## config.mk

```make
export PLATFORM = ihp-sg13g2
export DESIGN_NAME = lfsr_arbiter
export DESIGN_NICKNAME = d
export VERILOG_FILES = /design/src/rtl/lfsr_arbiter.sv
export SDC_FILE = /design/constraint.sdc
export NUM_CORES = 1
export LEC_CHECK = 0
export BUFFER_PORTS_ARGS = -buffer_cell sg13g2_buf_2
export CAP_MARGIN = 25
export CORE_MARGIN = 22
export CORE_UTILIZATION = 50
export DETAILED_ROUTE_END_ITERATION = 10
export GPL_ROUTABILITY_DRIVEN = 0
export PLACE_DENSITY_LB_ADDON = 0.1
export SYNTH_ARGS = -nofsm -noshare
export SYNTH_HDL_FRONTEND = slang
export SYNTH_SLANG_ARGS = --single-unit
```

## constraint.sdc

```tcl
create_clock -name clk_in -period 2 [get_ports clk_in]
set_input_delay 0.1 -clock clk_in [delete_from_list [all_inputs] [get_ports clk_in]]
set_output_delay 0.1 -clock clk_in [all_outputs]
set_load 0.05 [all_outputs]
```

## src/rtl/lfsr_arbiter.sv

```systemverilog
// Round-robin arbiter handing out 16-bit LFSR words, one per grant, with
// an optional two-cycle reseed path (capture in IDLE, load in RESEED).
module lfsr_arbiter #(
    parameter int          NUM_REQ = 4,
    parameter logic [15:0] SEED    = 16'h04BC
) (
    input  logic                       clk_in,
    input  logic                       rst_in,
    input  logic [NUM_REQ-1:0]         req_in,
    input  logic                       seed_load_in,
    input  logic [15:0]                seed_in,
    output logic [NUM_REQ-1:0]         gnt_out,
    output logic                       rand_valid_out,
    output logic [15:0]                rand_out,
    output logic [$clog2(NUM_REQ)-1:0] rand_id_out,
    output logic                       reseed_done_out
);

    localparam int ID_W = $clog2(NUM_REQ);

    typedef enum logic {
        IDLE   = 1'b0,
        RESEED = 1'b1
    } state_t;

    state_t            state_q, state_d;
    logic [15:0]       lfsr_q;
    logic [15:0]       seed_q;
    logic [ID_W-1:0]   ptr_q;
    logic [ID_W-1:0]   ptr_next;
    logic [ID_W-1:0]   pick_idx;
    logic [ID_W-1:0]   cand;
    logic              pick_valid;
    logic              grant_en;
    logic              seed_capture;
    logic [NUM_REQ-1:0] eligible;

    function automatic logic [15:0] lfsr_step(input logic [15:0] q);
        logic [15:0] n;
        n        = {q[14:0], q[15]};
        n[2]     = q[15] ^ q[1];
        n[15]    = q[15] ^ q[14];
        return n;
    endfunction

    // A requester granted this cycle sits out the next arbitration.
    assign eligible = req_in & ~gnt_out;

    // Search from ptr upward, wrapping; first eligible requester wins.
    always_comb begin
        // NOTE: every output of a combinational block gets a default first,
        // otherwise paths that skip an assignment infer a latch.
        pick_valid = 1'b0;
        pick_idx   = '0;
        cand       = '0;
        for (int off = 0; off < NUM_REQ; off++) begin
            cand = ID_W'((int'(ptr_q) + off) % NUM_REQ);
            if (!pick_valid && eligible[cand]) begin
                pick_valid = 1'b1;
                pick_idx   = cand;
            end
        end
    end

    assign ptr_next = (pick_idx == ID_W'(NUM_REQ - 1)) ? '0 : pick_idx + ID_W'(1);

    always_comb begin
        state_d      = state_q;
        grant_en     = 1'b0;
        seed_capture = 1'b0;
        case (state_q)
            IDLE: begin
                if (seed_load_in) begin
                    state_d      = RESEED;
                    seed_capture = 1'b1;
                end else if (pick_valid) begin
                    grant_en = 1'b1;
                end
            end
            RESEED: state_d = IDLE;
            default: state_d = IDLE;
        endcase
    end

    always_ff @(posedge clk_in or posedge rst_in) begin
        if (rst_in) begin
            state_q <= IDLE;
        end else begin
            // NOTE: sequential state uses non-blocking assignments so every
            // register samples pre-edge values regardless of statement order.
            state_q <= state_d;
        end
    end

    always_ff @(posedge clk_in or posedge rst_in) begin
        if (rst_in) begin
            // NOTE: seed_q is reset too, so a reset mid-reseed leaves no stale
            // capture that could leak into a later load.
            lfsr_q          <= SEED;
            seed_q          <= '0;
            ptr_q           <= '0;
            gnt_out         <= '0;
            rand_valid_out  <= 1'b0;
            rand_out        <= '0;
            rand_id_out     <= '0;
            reseed_done_out <= 1'b0;
        end else begin
            gnt_out         <= '0;
            rand_valid_out  <= 1'b0;
            reseed_done_out <= 1'b0;

            if (seed_capture) begin
                seed_q <= seed_in;
            end

            if (grant_en) begin
                gnt_out        <= NUM_REQ'(1) << pick_idx;
                rand_valid_out <= 1'b1;
                rand_out       <= lfsr_q;
                rand_id_out    <= pick_idx;
                lfsr_q         <= lfsr_step(lfsr_q);
                ptr_q          <= ptr_next;
            end

            // An all-zero state would lock the LFSR, so fall back to SEED.
            if (state_q == RESEED) begin
                lfsr_q          <= (seed_q == 16'h0000) ? SEED : seed_q;
                reseed_done_out <= 1'b1;
            end
        end
    end

endmodule

```

==> summary.txt, run 1 <==
Status
  • Status: finished with violations
  • Violated checks: fanout limit

Routing
  • WL/cell: 25.82 um
  • Via density: 5.825
  • Iteration-0 DRC count of the detailed router: 86
  • DRC errors left: 0
  • Wirelength, routed: between 7000 and 8000 um
  • Routed vias: 1800
  • Pre-antenna DRT Iters: 4
  • Final ANT Viol Nets: 0

STA
  • Max-fanout violation count: 1
  • TNS Setup: 0 ns
  • Min cycle time layout: 1.372 ns
  • Slew Viols, Final: 0
  • Max Fclk: ~730 MHz
  • Final worst-path cycle share: 0.6862
  • Rel. slew slack: 0.8687
  • Worst slew pin tran: 0.3291 ns
  • Clock skew: ~0.0018 ns
  • Hold slack: about 0.080 ns
  • RSZ-0062 raised after global routing: false
  • Number of setup violations in the final report: 0
  • Setup WS post-layout: around 0.63 ns
  • Final hold vios: 0

Power and ir drop
  • Clk pwr share: 0.256
  • Int Pwr: roughly 2.8 mW
  • Peak supply drop: 3.714 mV
  • PD cells: 634.2 mW/mm2
  • Reg power frac: 0.563
  • Static Leak: around 250 nW
  • Combinational Power Share: 0.181
  • Sw Ratio: 0.2303
  • P_sw: roughly 0.83 mW

Yosys
  • Cell Area, Synth: ~0.0046 mm2
  • Syn avg cell area: 21.49 um2
  • Cells after Synth: 213
  • Synth warnings: 1
  • #FFs+latches synth: between 50 and 60
  • Unique masters post-synth: 32
  • Sequential area share after synthesis: 0.6314
  • Syn nets: 236

Clock network
  • Longest Clk Path Bufs: 2
  • H-tree depth: 4
  • Setup bufs post-CTS: 0
  • Clock-pin transition on the worst setup and hold timing paths: approximately 0.030 ns
  • # hold bufs at CTS: 16
  • Sink Count: 59
  • Root Driver: buf_4
  • Clock buffer count from CTS: 17
  • CTS tree: built
  • Worst skew pair latency: 0.33 ns
  • Post-CTS Resized: 0

Worst setup path
  • FF-to-FF setup slack: ~0.63 ns
  • CP Max Fanout: 8
  • Crit path DAT: roughly 1.6 ns
  • CP Launch Type: flop
  • Critical Path RT: between 2 and 2.5 ns
  • Worst r2r dst: rand_out[6]
  • Critical path endpoint category: flop
  • Worst reg2reg startpoint: gnt_out[3]
  • Critical path class: reg -> reg
  • Reg2Reg Depth: 6

Die
  • Die Area: roughly 0.020 mm2
  • # rows: 25
  • Die width: 139.7 um
  • Starting Density: 0.5071
  • Top Ports: 47
  • Die Ht: between 100 and 150 um
  • Tapcells: 0
  • Core area: roughly 0.0090 mm2

Place
  • Port bufs: between 40 and 50
  • Placed inst area: 0.005035 mm2
  • Setup slack after placement: about 0.65 ns
  • Dpl hpwl: about 6100 um

Layout
  • # fillers: about 460
  • Final instance area: ~0.0057 mm2
  • Post-layout util: 0.6332
  • Area of the multi-input gates: between 0.001 and 0.0015 mm2
  • FF/Latch Area: a little under 0.003 mm2
  • Final Net Count: roughly 330
  • Diodes inserted: 0
  • P&R area growth vs syn: 24.85%
  • Share of post-route cells with drive strength above 1: 0.2330

Worst hold path
  • Hold WC Path Type: in -> async

Global routing
  • Vias in the first global route: slightly below 2000
  • Initial antenna violation count: 0
  • Global-route wire length before repair: between 10000 and 15000 um
  • Pin count of the biggest net entering global routing: 17
  • Total track usage: 0.05941
  • GRT Residual Overflow: 0

Job
  • Max Cap Viol: 0
## worst max path at each step
stage	from	end	slack, ns
final	gnt_out[3]	rand_out[6]	0.63
after global routing	gnt_out[3]	rand_out[8]	0.54
after CTS	gnt_out[3]	rand_out[6]	0.61
after detailed placement	gnt_out[3]	rand_out[6]	0.65
after global placement	gnt_out[3]	rand_out[6]	0.73
after floorplan	rst_in	gnt_out[0]	0.66
## placed cells by master, fill, tap and decap left out, drive strengths merged, types with 4 or more instances in the layout
cell	Yosys	layout
a21o	9	9
or2	4	4
inv	14	19
buf	9	84
dlygate4sd3	0	16
nand2	17	17
nor4	5	5
nor3	4	4
mux2	23	23
o21ai	24	24
a22oi	10	10
and2	4	4
nor2b	5	5
dfrbpq	59	59
nand2b	8	8
## power groups by stage
stage	registers [mW]	logic [mW]	clock network, mW
floorplan	2.23	0.274	0
global placement	2.05	0.635	0
detailed placement	2.05	0.647	0
CTS	2.04	0.667	0.946
global route	2.07	0.706	0.992
finish	2.04	0.657	0.929
## registers in the layout, indices dropped and copies added, names as in the netlist
signal / count
rand_valid_out: 1
gnt_out: 4
lfsr_q: 16
ptr_q: 2
rand_out: 16
rand_id_out: 2
reseed_done_out: 1
state_q: 1
seed_q: 16
## metrics by stage
stage          power (mW)  instances
5_1_grt             3.764        309
3_3_place_gp        2.687        271
2_1_floorplan       2.501        213
6_report            3.625        309
4_1_cts             3.656        309
3_5_place_dp        2.701        271
## final cells by class
type / instances / area share
timing repair buffer: 83 / 0.1454
clock buffer: 17 / 0.06857
clock inverter: 5 / 0.004762
inverter: 14 / 0.01365
sequential: 59 / 0.5057
multi-input combinational: 131 / 0.2619
## synth_stat cells
cell | count | area share
dfrbpq_1 | 59 | 0.63
o21ai_1 | 24 | 0.048
mux2_1 | 23 | 0.091
nand2_1 | 17 | 0.027
inv_1 | 13 | 0.015
a22oi_1 | 10 | 0.024
a21o_1 | 9 | 0.025
nand2b_1 | 6 | 0.012
nor4_1 | 5 | 0.012
buf_2 | 4 | 0.0079
nor3_1 | 4 | 0.0079
or2_1 | 4 | 0.0079
and2_1 | 3 | 0.0059
nand3b_1 | 3 | 0.0083
nand4_1 | 3 | 0.0071
nor2b_2 | 3 | 0.0083
buf_1 | 2 | 0.0032
buf_8 | 2 | 0.010
nand2b_2 | 2 | 0.0063
nand3_1 | 2 | 0.0040
nor2_1 | 2 | 0.0032
nor2b_1 | 2 | 0.0040
xnor2_1 | 2 | 0.0063
a21oi_1 | 1 | 0.0020
a21oi_2 | 1 | 0.0032
a221oi_1 | 1 | 0.0032
and2_2 | 1 | 0.0024
and4_1 | 1 | 0.0032
buf_4 | 1 | 0.0032
inv_2 | 1 | 0.0016
nor2_2 | 1 | 0.0024
xor2_1 | 1 | 0.0032
## worst max-delay path: stages (launching register included)
cell,delay (ns)
dfrbpq_1,0.20
nand2b_1,0.13
nand4_1,0.24
nand2b_2,0.12
buf_1,0.16
buf_1,0.20
mux2_1,0.20
## metal layers
| metal | vias to the layer above | part of all wire | wire length [um] | GRT usage |
|---|---|---|---|---|
| Metal4 | 0 | 0.013 | 105 | 0.001210 |
| Metal2 | 794 | 0.54 | 4271 | 0.1479 |
| Metal5 | - | 0 | 0 | 0 |
| Metal3 | 22 | 0.45 | 3601 | 0.09502 |
| Metal1 | 984 | - | - | - |
## cells by family after synthesis
group,count (synthesis),synth area share
buffers and inverters,23,0.04162
DFF,59,0.6314
xor gates and xnor gates,3,0.009513
muxes,23,0.09117
and+or+nand+nor,59,0.1217
AOI/OAI and AO/OA,46,0.1046
Power figures use the tool's default switching activity.
==> run 2: changes to the inputs <==
--- a/config.mk
+++ b/config.mk
@@ -5,6 +5,7 @@
 export SDC_FILE = /design/constraint.sdc
 export NUM_CORES = 1
 export LEC_CHECK = 0
+export ABC_AREA = 1
 export BUFFER_PORTS_ARGS = -buffer_cell sg13g2_buf_2
 export CAP_MARGIN = 25
 export CORE_MARGIN = 22
==> constraint.sdc (replaced) <==
create_clock -name clk_in -period 1.2 [get_ports clk_in]
set_input_delay 0.06 -clock clk_in [delete_from_list [all_inputs] [get_ports clk_in]]
set_output_delay 0.06 -clock clk_in [all_outputs]
set_load 0.05 [all_outputs]
==> summary.txt, run 2 <==
Status
  • Status: finished with violations (unchanged)
  • Violated checks: fanout limit, setup timing (was fanout limit)

Layout
  • Most frequent cells in the layout: dfrbpq_1 (54), buf_1 (51), buf_2 (51), nand2_1 (45), inv_1 (41) (was dfrbpq_1 (59), buf_2 (46), o21ai_1 (24), mux2_1 (23), buf_1 (21))
  • P&R area growth vs syn: 38.16% (was 24.85%)
  • Post-layout util: 0.7206 (was 0.6332)
  • Share of post-route cells with drive strength above 1: 0.2794 (was 0.2330)
  • Final cell count without fillers: 433 (was 309)
  • # fillers: 412 (was 456)
  • Registers with the most flip-flops: lfsr_q (16), rand_out (16), seed_q (16) (unchanged)
  • Diodes inserted: 0 (unchanged)
  • Final Net Count: 443 (was 329)
  • Commonest non-fill, non-tap cell in the layout: dfrbpq_1 (unchanged)
  • Final instance area: 0.006701 mm2 (was 0.005715 mm2)

Power and ir drop
  • Combinational Power Share: 0.331 (was 0.181)
  • P_sw: 2.496 mW (was 0.8348 mW)
  • Peak supply drop: 10.17 mV (was 3.714 mV)
  • Int Pwr: 5.716 mW (was 2.790 mW)
  • Sw Ratio: 0.3039 (was 0.2303)
  • Reg power frac: 0.464 (was 0.563)
  • PD cells: 1226 mW/mm2 (was 634.2 mW/mm2)
  • Static Leak: 221.0 nW (was 247.6 nW)
  • Clk pwr share: 0.206 (was 0.256)

STA
  • Worst slew pin tran: 0.2244 ns (was 0.3291 ns)
  • Max-fanout violation count: 1 (unchanged)
  • Slew Viols, Final: 0 (unchanged)
  • Clock skew: 0.005665 ns (was 0.001776 ns)
  • Final worst-path cycle share: 1.005 (was 0.6862)
  • Rel. slew slack: 0.9105 (was 0.8687)
  • Setup WS post-layout: -0.006292 ns (was 0.6276 ns)
  • Number of setup violations in the final report: 2 (was 0)
  • Max Fclk: 829.0 MHz (was 728.7 MHz)
  • Min cycle time layout: 1.206 ns (was 1.372 ns)
  • RSZ-0062 raised after global routing: true (was false)
  • Final hold vios: 0 (unchanged)

Worst setup path
  • CP Depth: 9 (was 6)
  • Crit-path cells: nand3_1 -> nand2_2 -> nor2_2 -> nand2_2 -> and2_2 -> buf_8 -> buf_8 -> nand3_1 -> nand3_1 (was nand2b_1 -> nand4_1 -> nand2b_2 -> buf_1 -> buf_1 -> mux2_1)
  • Critical path class: reg -> reg (unchanged)
  • Most used cell along the critical path: nand3_1 (was buf_1)
  • FF-to-FF setup slack: -0.006 ns (was 0.63 ns)
  • CP Max Fanout: 8 (unchanged)
  • Critical path endpoint category: flop (unchanged)
  • Largest delay contributor family on the critical path: simple AND/OR/NAND/NOR gates (unchanged)
  • CP peak stage delay: 0.24 ns (about the same)
  • Worst r2r dst: ptr_q[1] (was rand_out[6])
  • WP buf/inv: 2 (unchanged)
  • Worst reg2reg startpoint: ptr_q[0] (was gnt_out[3])
  • CP max stage cell: dfrbpq_2 (was nand4_1)
  • CP Launch Type: flop (unchanged)
  • Crit path DAT: 1.42 ns (was 1.58 ns)
  • Reg2Reg Depth: 9 (was 6)
  • Critical Path RT: 1.41 ns (was 2.21 ns)

Clock network
  • Clock-pin transition on the worst setup and hold timing paths: 0.03 ns (about the same)
  • H-tree depth: 4 (unchanged)
  • Clock buffer count from CTS: 17 (unchanged)
  • Worst skew pair latency: 0.33 ns (about the same)
  • Root Driver: buf_4 (unchanged)
  • Longest Clk Path Bufs: 2 (unchanged)
  • CTS tree: built (unchanged)
  • Sink Count: 59 (unchanged)

Routing
  • Via density: 5.323 (was 5.825)
  • DRC errors left: 0 (unchanged)
  • Iteration-0 DRC count of the detailed router: 129 (was 86)
  • Routed vias: 2305 (was 1800)
  • Pre-antenna DRT Iters: 4 (unchanged)
  • Final ANT Viol Nets: 0 (unchanged)
  • WL/cell: 21.71 um (was 25.82 um)
  • Wirelength, routed: 9401 um (was 7979 um)

Place
  • Port bufs: 46 (unchanged)
  • Placed cells: 374 (was 271)
  • Placed inst area: 0.005547 mm2 (was 0.005035 mm2)
  • Dpl hpwl: 6630 um (was 6105 um)

Job
  • Max Cap Viol: 0 (unchanged)

Die
  • Core area: 0.009299 mm2 (was 0.009027 mm2)
  • Die Area: 0.02030 mm2 (was 0.01951 mm2)
  • # rows: 25 (unchanged)
  • Die width: 142.5 um (was 139.7 um)
  • Die Ht: 142.5 um (was 139.7 um)
  • Top Ports: 47 (unchanged)
  • Starting Density: 0.5216 (was 0.5071)
  • Tapcells: 0 (unchanged)

Yosys
  • Cell taking the most area after synthesis: dfrbpq_1 (unchanged)
  • Synth warnings: 1 (unchanged)
  • Syn nets: 313 (was 236)
  • Dominant cells by area after synthesis: dfrbpq_1 (60%), nand2_1 (9.1%), nand3_1 (5.2%) (was dfrbpq_1 (63%), mux2_1 (9.1%), o21ai_1 (4.8%))
  • #FFs+latches synth: 59 (unchanged)
  • Cell Area, Synth: 0.004850 mm2 (was 0.004578 mm2)
  • Top FF cell, synth: dfrbpq_1 (unchanged)
  • Most frequent cell after synthesis: nand2_1 (was dfrbpq_1)
  • Cells after Synth: 290 (was 213)
  • Syn avg cell area: 16.72 um2 (was 21.49 um2)
  • Synth top cells by count: nand2_1 (61), dfrbpq_1 (59), inv_1 (39) (was dfrbpq_1 (59), o21ai_1 (24), mux2_1 (23))
  • Sequential area share after synthesis: 0.5960 (was 0.6314)
  • Unique masters post-synth: 24 (was 32)
  • Area share of the largest cell type after synthesis: 0.5960 (was 0.6314)

Global routing
  • Total track usage: 0.06444 (was 0.05941)
  • Pin count of the biggest net entering global routing: 17 (unchanged)
  • Global-route wire length before repair: 14110 um (was 12510 um)
  • GRT Residual Overflow: 0 (unchanged)
  • Vias in the first global route: 2306 (was 1931)
  • Initial antenna violation count: 0 (unchanged)

Worst hold path
  • Hold WC Path Type: in -> async (unchanged)
==> run 2: cell count changes after synthesis, sizes merged, moves of 5 or more <==
cell | before | now
nor2 | 3 | 24
mux2 | 23 | 9
a21oi | 2 | 18
nand3 | 2 | 28
o21ai | 24 | 19
inv | 14 | 41
nand2b | 8 | 3
a21o | 9 | 0
nand2 | 17 | 63
a22oi | 10 | 3
==> run 2: area by class of cell <==
cell class / instances / area, um2 / area share
flip-flops and latches: 59 / 2899 / 0.4327
multi-input cells: 180 / 1711 / 0.2553
clock buffers: 27 / 464.5 / 0.06932
repair buffers: 121 / 1363 / 0.2034
clock inverters: 5 / 27.22 / 0.004062
inverters: 41 / 235.9 / 0.03520
==> run 2: tightest hold or removal path, delay by kind of cell <==
family                 cells  cell delay (ns)
buffers and inverters      3             0.18
==> run 2: worst max-delay path by stage <==
stage                from             end
2_1_floorplan  gnt_out[2]       lfsr_q[3]
6_report         ptr_q[0]        ptr_q[1]
4_1_cts          ptr_q[0]        ptr_q[1]
3_5_place_dp     ptr_q[0]        ptr_q[1]
3_3_place_gp     ptr_q[0]        ptr_q[1]
5_1_grt          ptr_q[0]  rand_id_out[0]
==> run 2: per-stage QoR <==
stage               setup TNS [ns]  total power [mW]  setup slack [ns]  hold slack, ns
floorplan                        0             5.349           0.06000          0.1741
global placement           -0.1691             6.031          -0.05192          0.2343
detailed placement         -0.8799             6.046          -0.07479          0.2385
CTS                              0             7.810          0.004900         0.01133
global route                -1.667             8.620          -0.08018        0.003769
finish                   -0.008563             8.212         -0.006292         0.01750
==> run 2: cells by family (layout without fill, tap and decap cells) <==
logic type             Yosys count  count (layout)  share of synthesized area
XOR/XNOR                         4               4                    0.01197
multiplexers                     9               9                    0.03367
AND/OR/NAND/NOR                127             127                     0.2110
flip-flops                      59              59                     0.5960
buffers and inverters           51             194                    0.07146
AO/OA/AOI/OAI                   40              40                    0.07592
==> run 2: power groups by stage <==
stage | clock (mW) | sequential, mW | combinational (mW)
after floorplan | 0 | 4.32 | 1.03
after global placement | 0 | 3.80 | 2.23
after detailed placement | 0 | 3.81 | 2.24
after CTS | 1.72 | 3.79 | 2.29
after global routing | 1.81 | 3.87 | 2.95
final | 1.69 | 3.81 | 2.71
==> run 2: metal layers <==
layer / vias up / GRT usage / routed length, um
Metal2: 1025 / 0.1625 / 5174
Metal3: 26 / 0.1024 / 4087
Metal4: 0 / 0.0004703 / 139
Metal1: 1254 / - / -
Metal5: - / 0 / 0
==> run 2: what timing repair did <==
action | in CTS | in global routing
hold buffers | 16 | 0
hold endpoints to repair | 16 | 0
pin swaps | 0 | 23
resized for setup | 4 | 51
setup buffers | 0 | 11
setup endpoints to repair | 29 | 40
==> run 3: changes to the inputs <==
--- a/config.mk
+++ b/config.mk
@@ -7,7 +7,6 @@
 export LEC_CHECK = 0
 export ABC_AREA = 1
 export BUFFER_PORTS_ARGS = -buffer_cell sg13g2_buf_2
-export CAP_MARGIN = 25
 export CORE_MARGIN = 22
 export CORE_UTILIZATION = 50
 export DETAILED_ROUTE_END_ITERATION = 10
==> constraint.sdc (replaced) <==
create_clock -name clk_in -period 1.25 [get_ports clk_in]
set_input_delay 0.0625 -clock clk_in [delete_from_list [all_inputs] [get_ports clk_in]]
set_output_delay 0.0625 -clock clk_in [all_outputs]
set_load 0.05 [all_outputs]
==> summary.txt, run 3 (synthesized netlist as in run 2, its figures left out) <==
Status
  • Violated checks: fanout limit (was fanout limit, setup timing)
  • Status: finished with violations (unchanged)

Place
  • Placed inst area: 0.005478 mm2 (was 0.005547 mm2)
  • Port bufs: 46 (unchanged)
  • Dpl hpwl: 6719 um (was 6630 um)
  • Setup slack after placement: -0.09894 ns (was -0.07479 ns)

Global routing
  • Total track usage: 0.06181 (was 0.06444)
  • Vias in the first global route: 2267 (was 2306)
  • Global-route wire length before repair: 13580 um (was 14110 um)
  • Initial antenna violation count: 0 (unchanged)
  • Pin count of the biggest net entering global routing: 17 (unchanged)
  • GRT Residual Overflow: 0 (unchanged)

Die
  • Die width: 142.5 um (unchanged)
  • Die Area: 0.02030 mm2 (unchanged)
  • Tapcells: 0 (unchanged)
  • Die Ht: 142.5 um (unchanged)
  • # rows: 25 (unchanged)
  • Core area: 0.009299 mm2 (unchanged)
  • Top Ports: 47 (unchanged)
  • Starting Density: 0.5216 (unchanged)

STA
  • Rel. slew slack: 0.9136 (was 0.9105)
  • RSZ-0062 raised after global routing: true (unchanged)
  • Setup WS post-layout: 0.02324 ns (was -0.006292 ns)
  • Max Fclk: 815.2 MHz (was 829.0 MHz)
  • Hold slack: 0.1106 ns (was 0.01750 ns)
  • Slew Viols, Final: 0 (unchanged)
  • Number of setup violations in the final report: 0 (was 2)
  • Clock skew: 0.004743 ns (was 0.005665 ns)
  • Final worst-path cycle share: 0.9814 (was 1.005)
  • Min cycle time layout: 1.227 ns (was 1.206 ns)
  • Final hold vios: 0 (unchanged)
  • Worst slew pin tran: 0.2166 ns (was 0.2244 ns)
  • Max-fanout violation count: 1 (unchanged)

Layout
  • Most frequent cells in the layout: dfrbpq_1 (58), buf_2 (51), nand2_1 (49), buf_1 (43), inv_1 (40) (was dfrbpq_1 (54), buf_1 (51), buf_2 (51), nand2_1 (45), inv_1 (41))
  • Diodes inserted: 0 (unchanged)
  • Commonest non-fill, non-tap cell in the layout: dfrbpq_1 (unchanged)
  • Registers with the most flip-flops: lfsr_q (16), rand_out (16), seed_q (16) (unchanged)
  • P&R area growth vs syn: 31.13% (was 38.16%)
  • Final Net Count: 437 (was 443)
  • Share of post-route cells with drive strength above 1: 0.2374 (was 0.2794)
  • # fillers: 461 (was 412)
  • Final instance area: 0.006359 mm2 (was 0.006701 mm2)

Routing
  • Metal2 Wirelength: 4667 um (was 5174 um)
  • Iteration-0 DRC count of the detailed router: 111 (was 129)
  • Routed vias: 2250 (was 2305)
  • Via density: 5.396 (was 5.323)
  • WL Metal4: 210 um (was 139 um)
  • Metal3 wire length: 3996 um (was 4087 um)
  • DRC errors left: 0 (unchanged)
  • Wirelength, routed: 8875 um (was 9401 um)
  • Pre-antenna DRT Iters: 4 (unchanged)
  • Final ANT Viol Nets: 0 (unchanged)
  • WL/cell: 21.28 um (was 21.71 um)

Worst setup path
  • Critical path endpoint category: flop (unchanged)
  • CP Max Fanout: 7 (was 8)
  • Worst Setup SP: ptr_q[0] (unchanged)
  • Worst reg2reg startpoint: ptr_q[0] (unchanged)
  • Critical path class: reg -> reg (unchanged)
  • Critical Path RT: 1.46 ns (was 1.41 ns)
  • Crit path DAT: 1.44 ns (was 1.42 ns)
  • CP Launch Type: flop (unchanged)

Clock network
  • Root Driver: buf_4 (unchanged)
  • Worst skew pair latency: 0.33 ns (about the same)
  • Longest Clk Path Bufs: 2 (unchanged)
  • CTS tree: built (unchanged)
  • Clock-pin transition on the worst setup and hold timing paths: 0.03 ns (about the same)
  • H-tree depth: 4 (unchanged)
  • Sink Count: 59 (unchanged)
  • Clock buffer count from CTS: 17 (unchanged)

Worst hold path
  • Hold WC Path Type: in -> reg (was in -> async)
  • Worst hold start: seed_load_in

Power and ir drop
  • PD cells: 1189 mW/mm2 (was 1226 mW/mm2)
  • Peak supply drop: 11.54 mV (was 10.17 mV)
  • Overall power consumption: 7.560 mW (was 8.212 mW)
  • Static Leak: 225.9 nW (was 221.0 nW)

Job
  • Max Cap Viol: 0 (unchanged)
-- run 3: cell count changes in the layout (fill, tap and decap cells not counted), moves of 2 or more --
cell,delta
nand2_1,+4
dfrbpq_2,-4
dfrbpq_1,+4
nor2_1,+3
nor2_2,-3
a21oi_2,-3
nand2_2,-4
a21oi_1,+3
buf_8,-7
buf_16,-2
buf_1,-8
-- run 3: worst max-delay path, stage by stage (launching register included) --
cell and delay [ns]:
dfrbpq_2 0.24, inv_4 0.05, nand3_1 0.07, nand2_2 0.08, nor2_2 0.08, nand2_2 0.06
and2_2 0.11, nor2_2 0.18, buf_2 0.15, nand2_1 0.05, nand3_1 0.04
-- run 3: power by group --
group | switching, mW | internal (mW)
Combinational | 1.53 | 0.905
Sequential | 0.238 | 3.39
Clock | 0.522 | 0.973
-- run 3: metrics by stage --
step,setup TNS [ns],std cells,util
final,0,417,0.6839
after global routing,-1.003,417,0.6839
after CTS,0,406,0.6667
after detailed placement,-1.718,365,0.5891
after global placement,-0.02017,365,0.5891
after floorplan,0,290,-
-- run 3: timing repair --
item	CTS	global route
pin swaps	1	12
cloned	0	0
hold buffers	17	0
endpoints found under the hold margin	19	0
gates resized for setup	4	22
endpoints found under the setup margin	34	33
setup buffers	2	11
-- run 3: cell type report --
class	instances	area, um2	share of cell area
flip-flops and latches	59	2892	0.4548
inverters	41	241.3	0.03795
multi-input cells	180	1669	0.2625
repair buffers	115	1138	0.1789
clock inverters	5	27.22	0.004280
clock buffers	17	391.9	0.06163
-- run 3: worst paths after layout --
path	slack, ns	end	depth (start not counted)
max	0.02	lfsr_q[8]	10
min	0.11	state_q	4
max reg2reg	0.02	lfsr_q[8]	10
min reg2reg	0.29	rand_out[2]	2
max in group asynchronous	0.46	rand_out[12]	5
min in group asynchronous	0.34	seed_q[9]	3
-- run 3: metal layers --
metal   global-route usage  share of wire
Metal2              0.1495           0.53
Metal5                   0              0
Metal4            0.001176          0.024
Metal3              0.1024           0.45
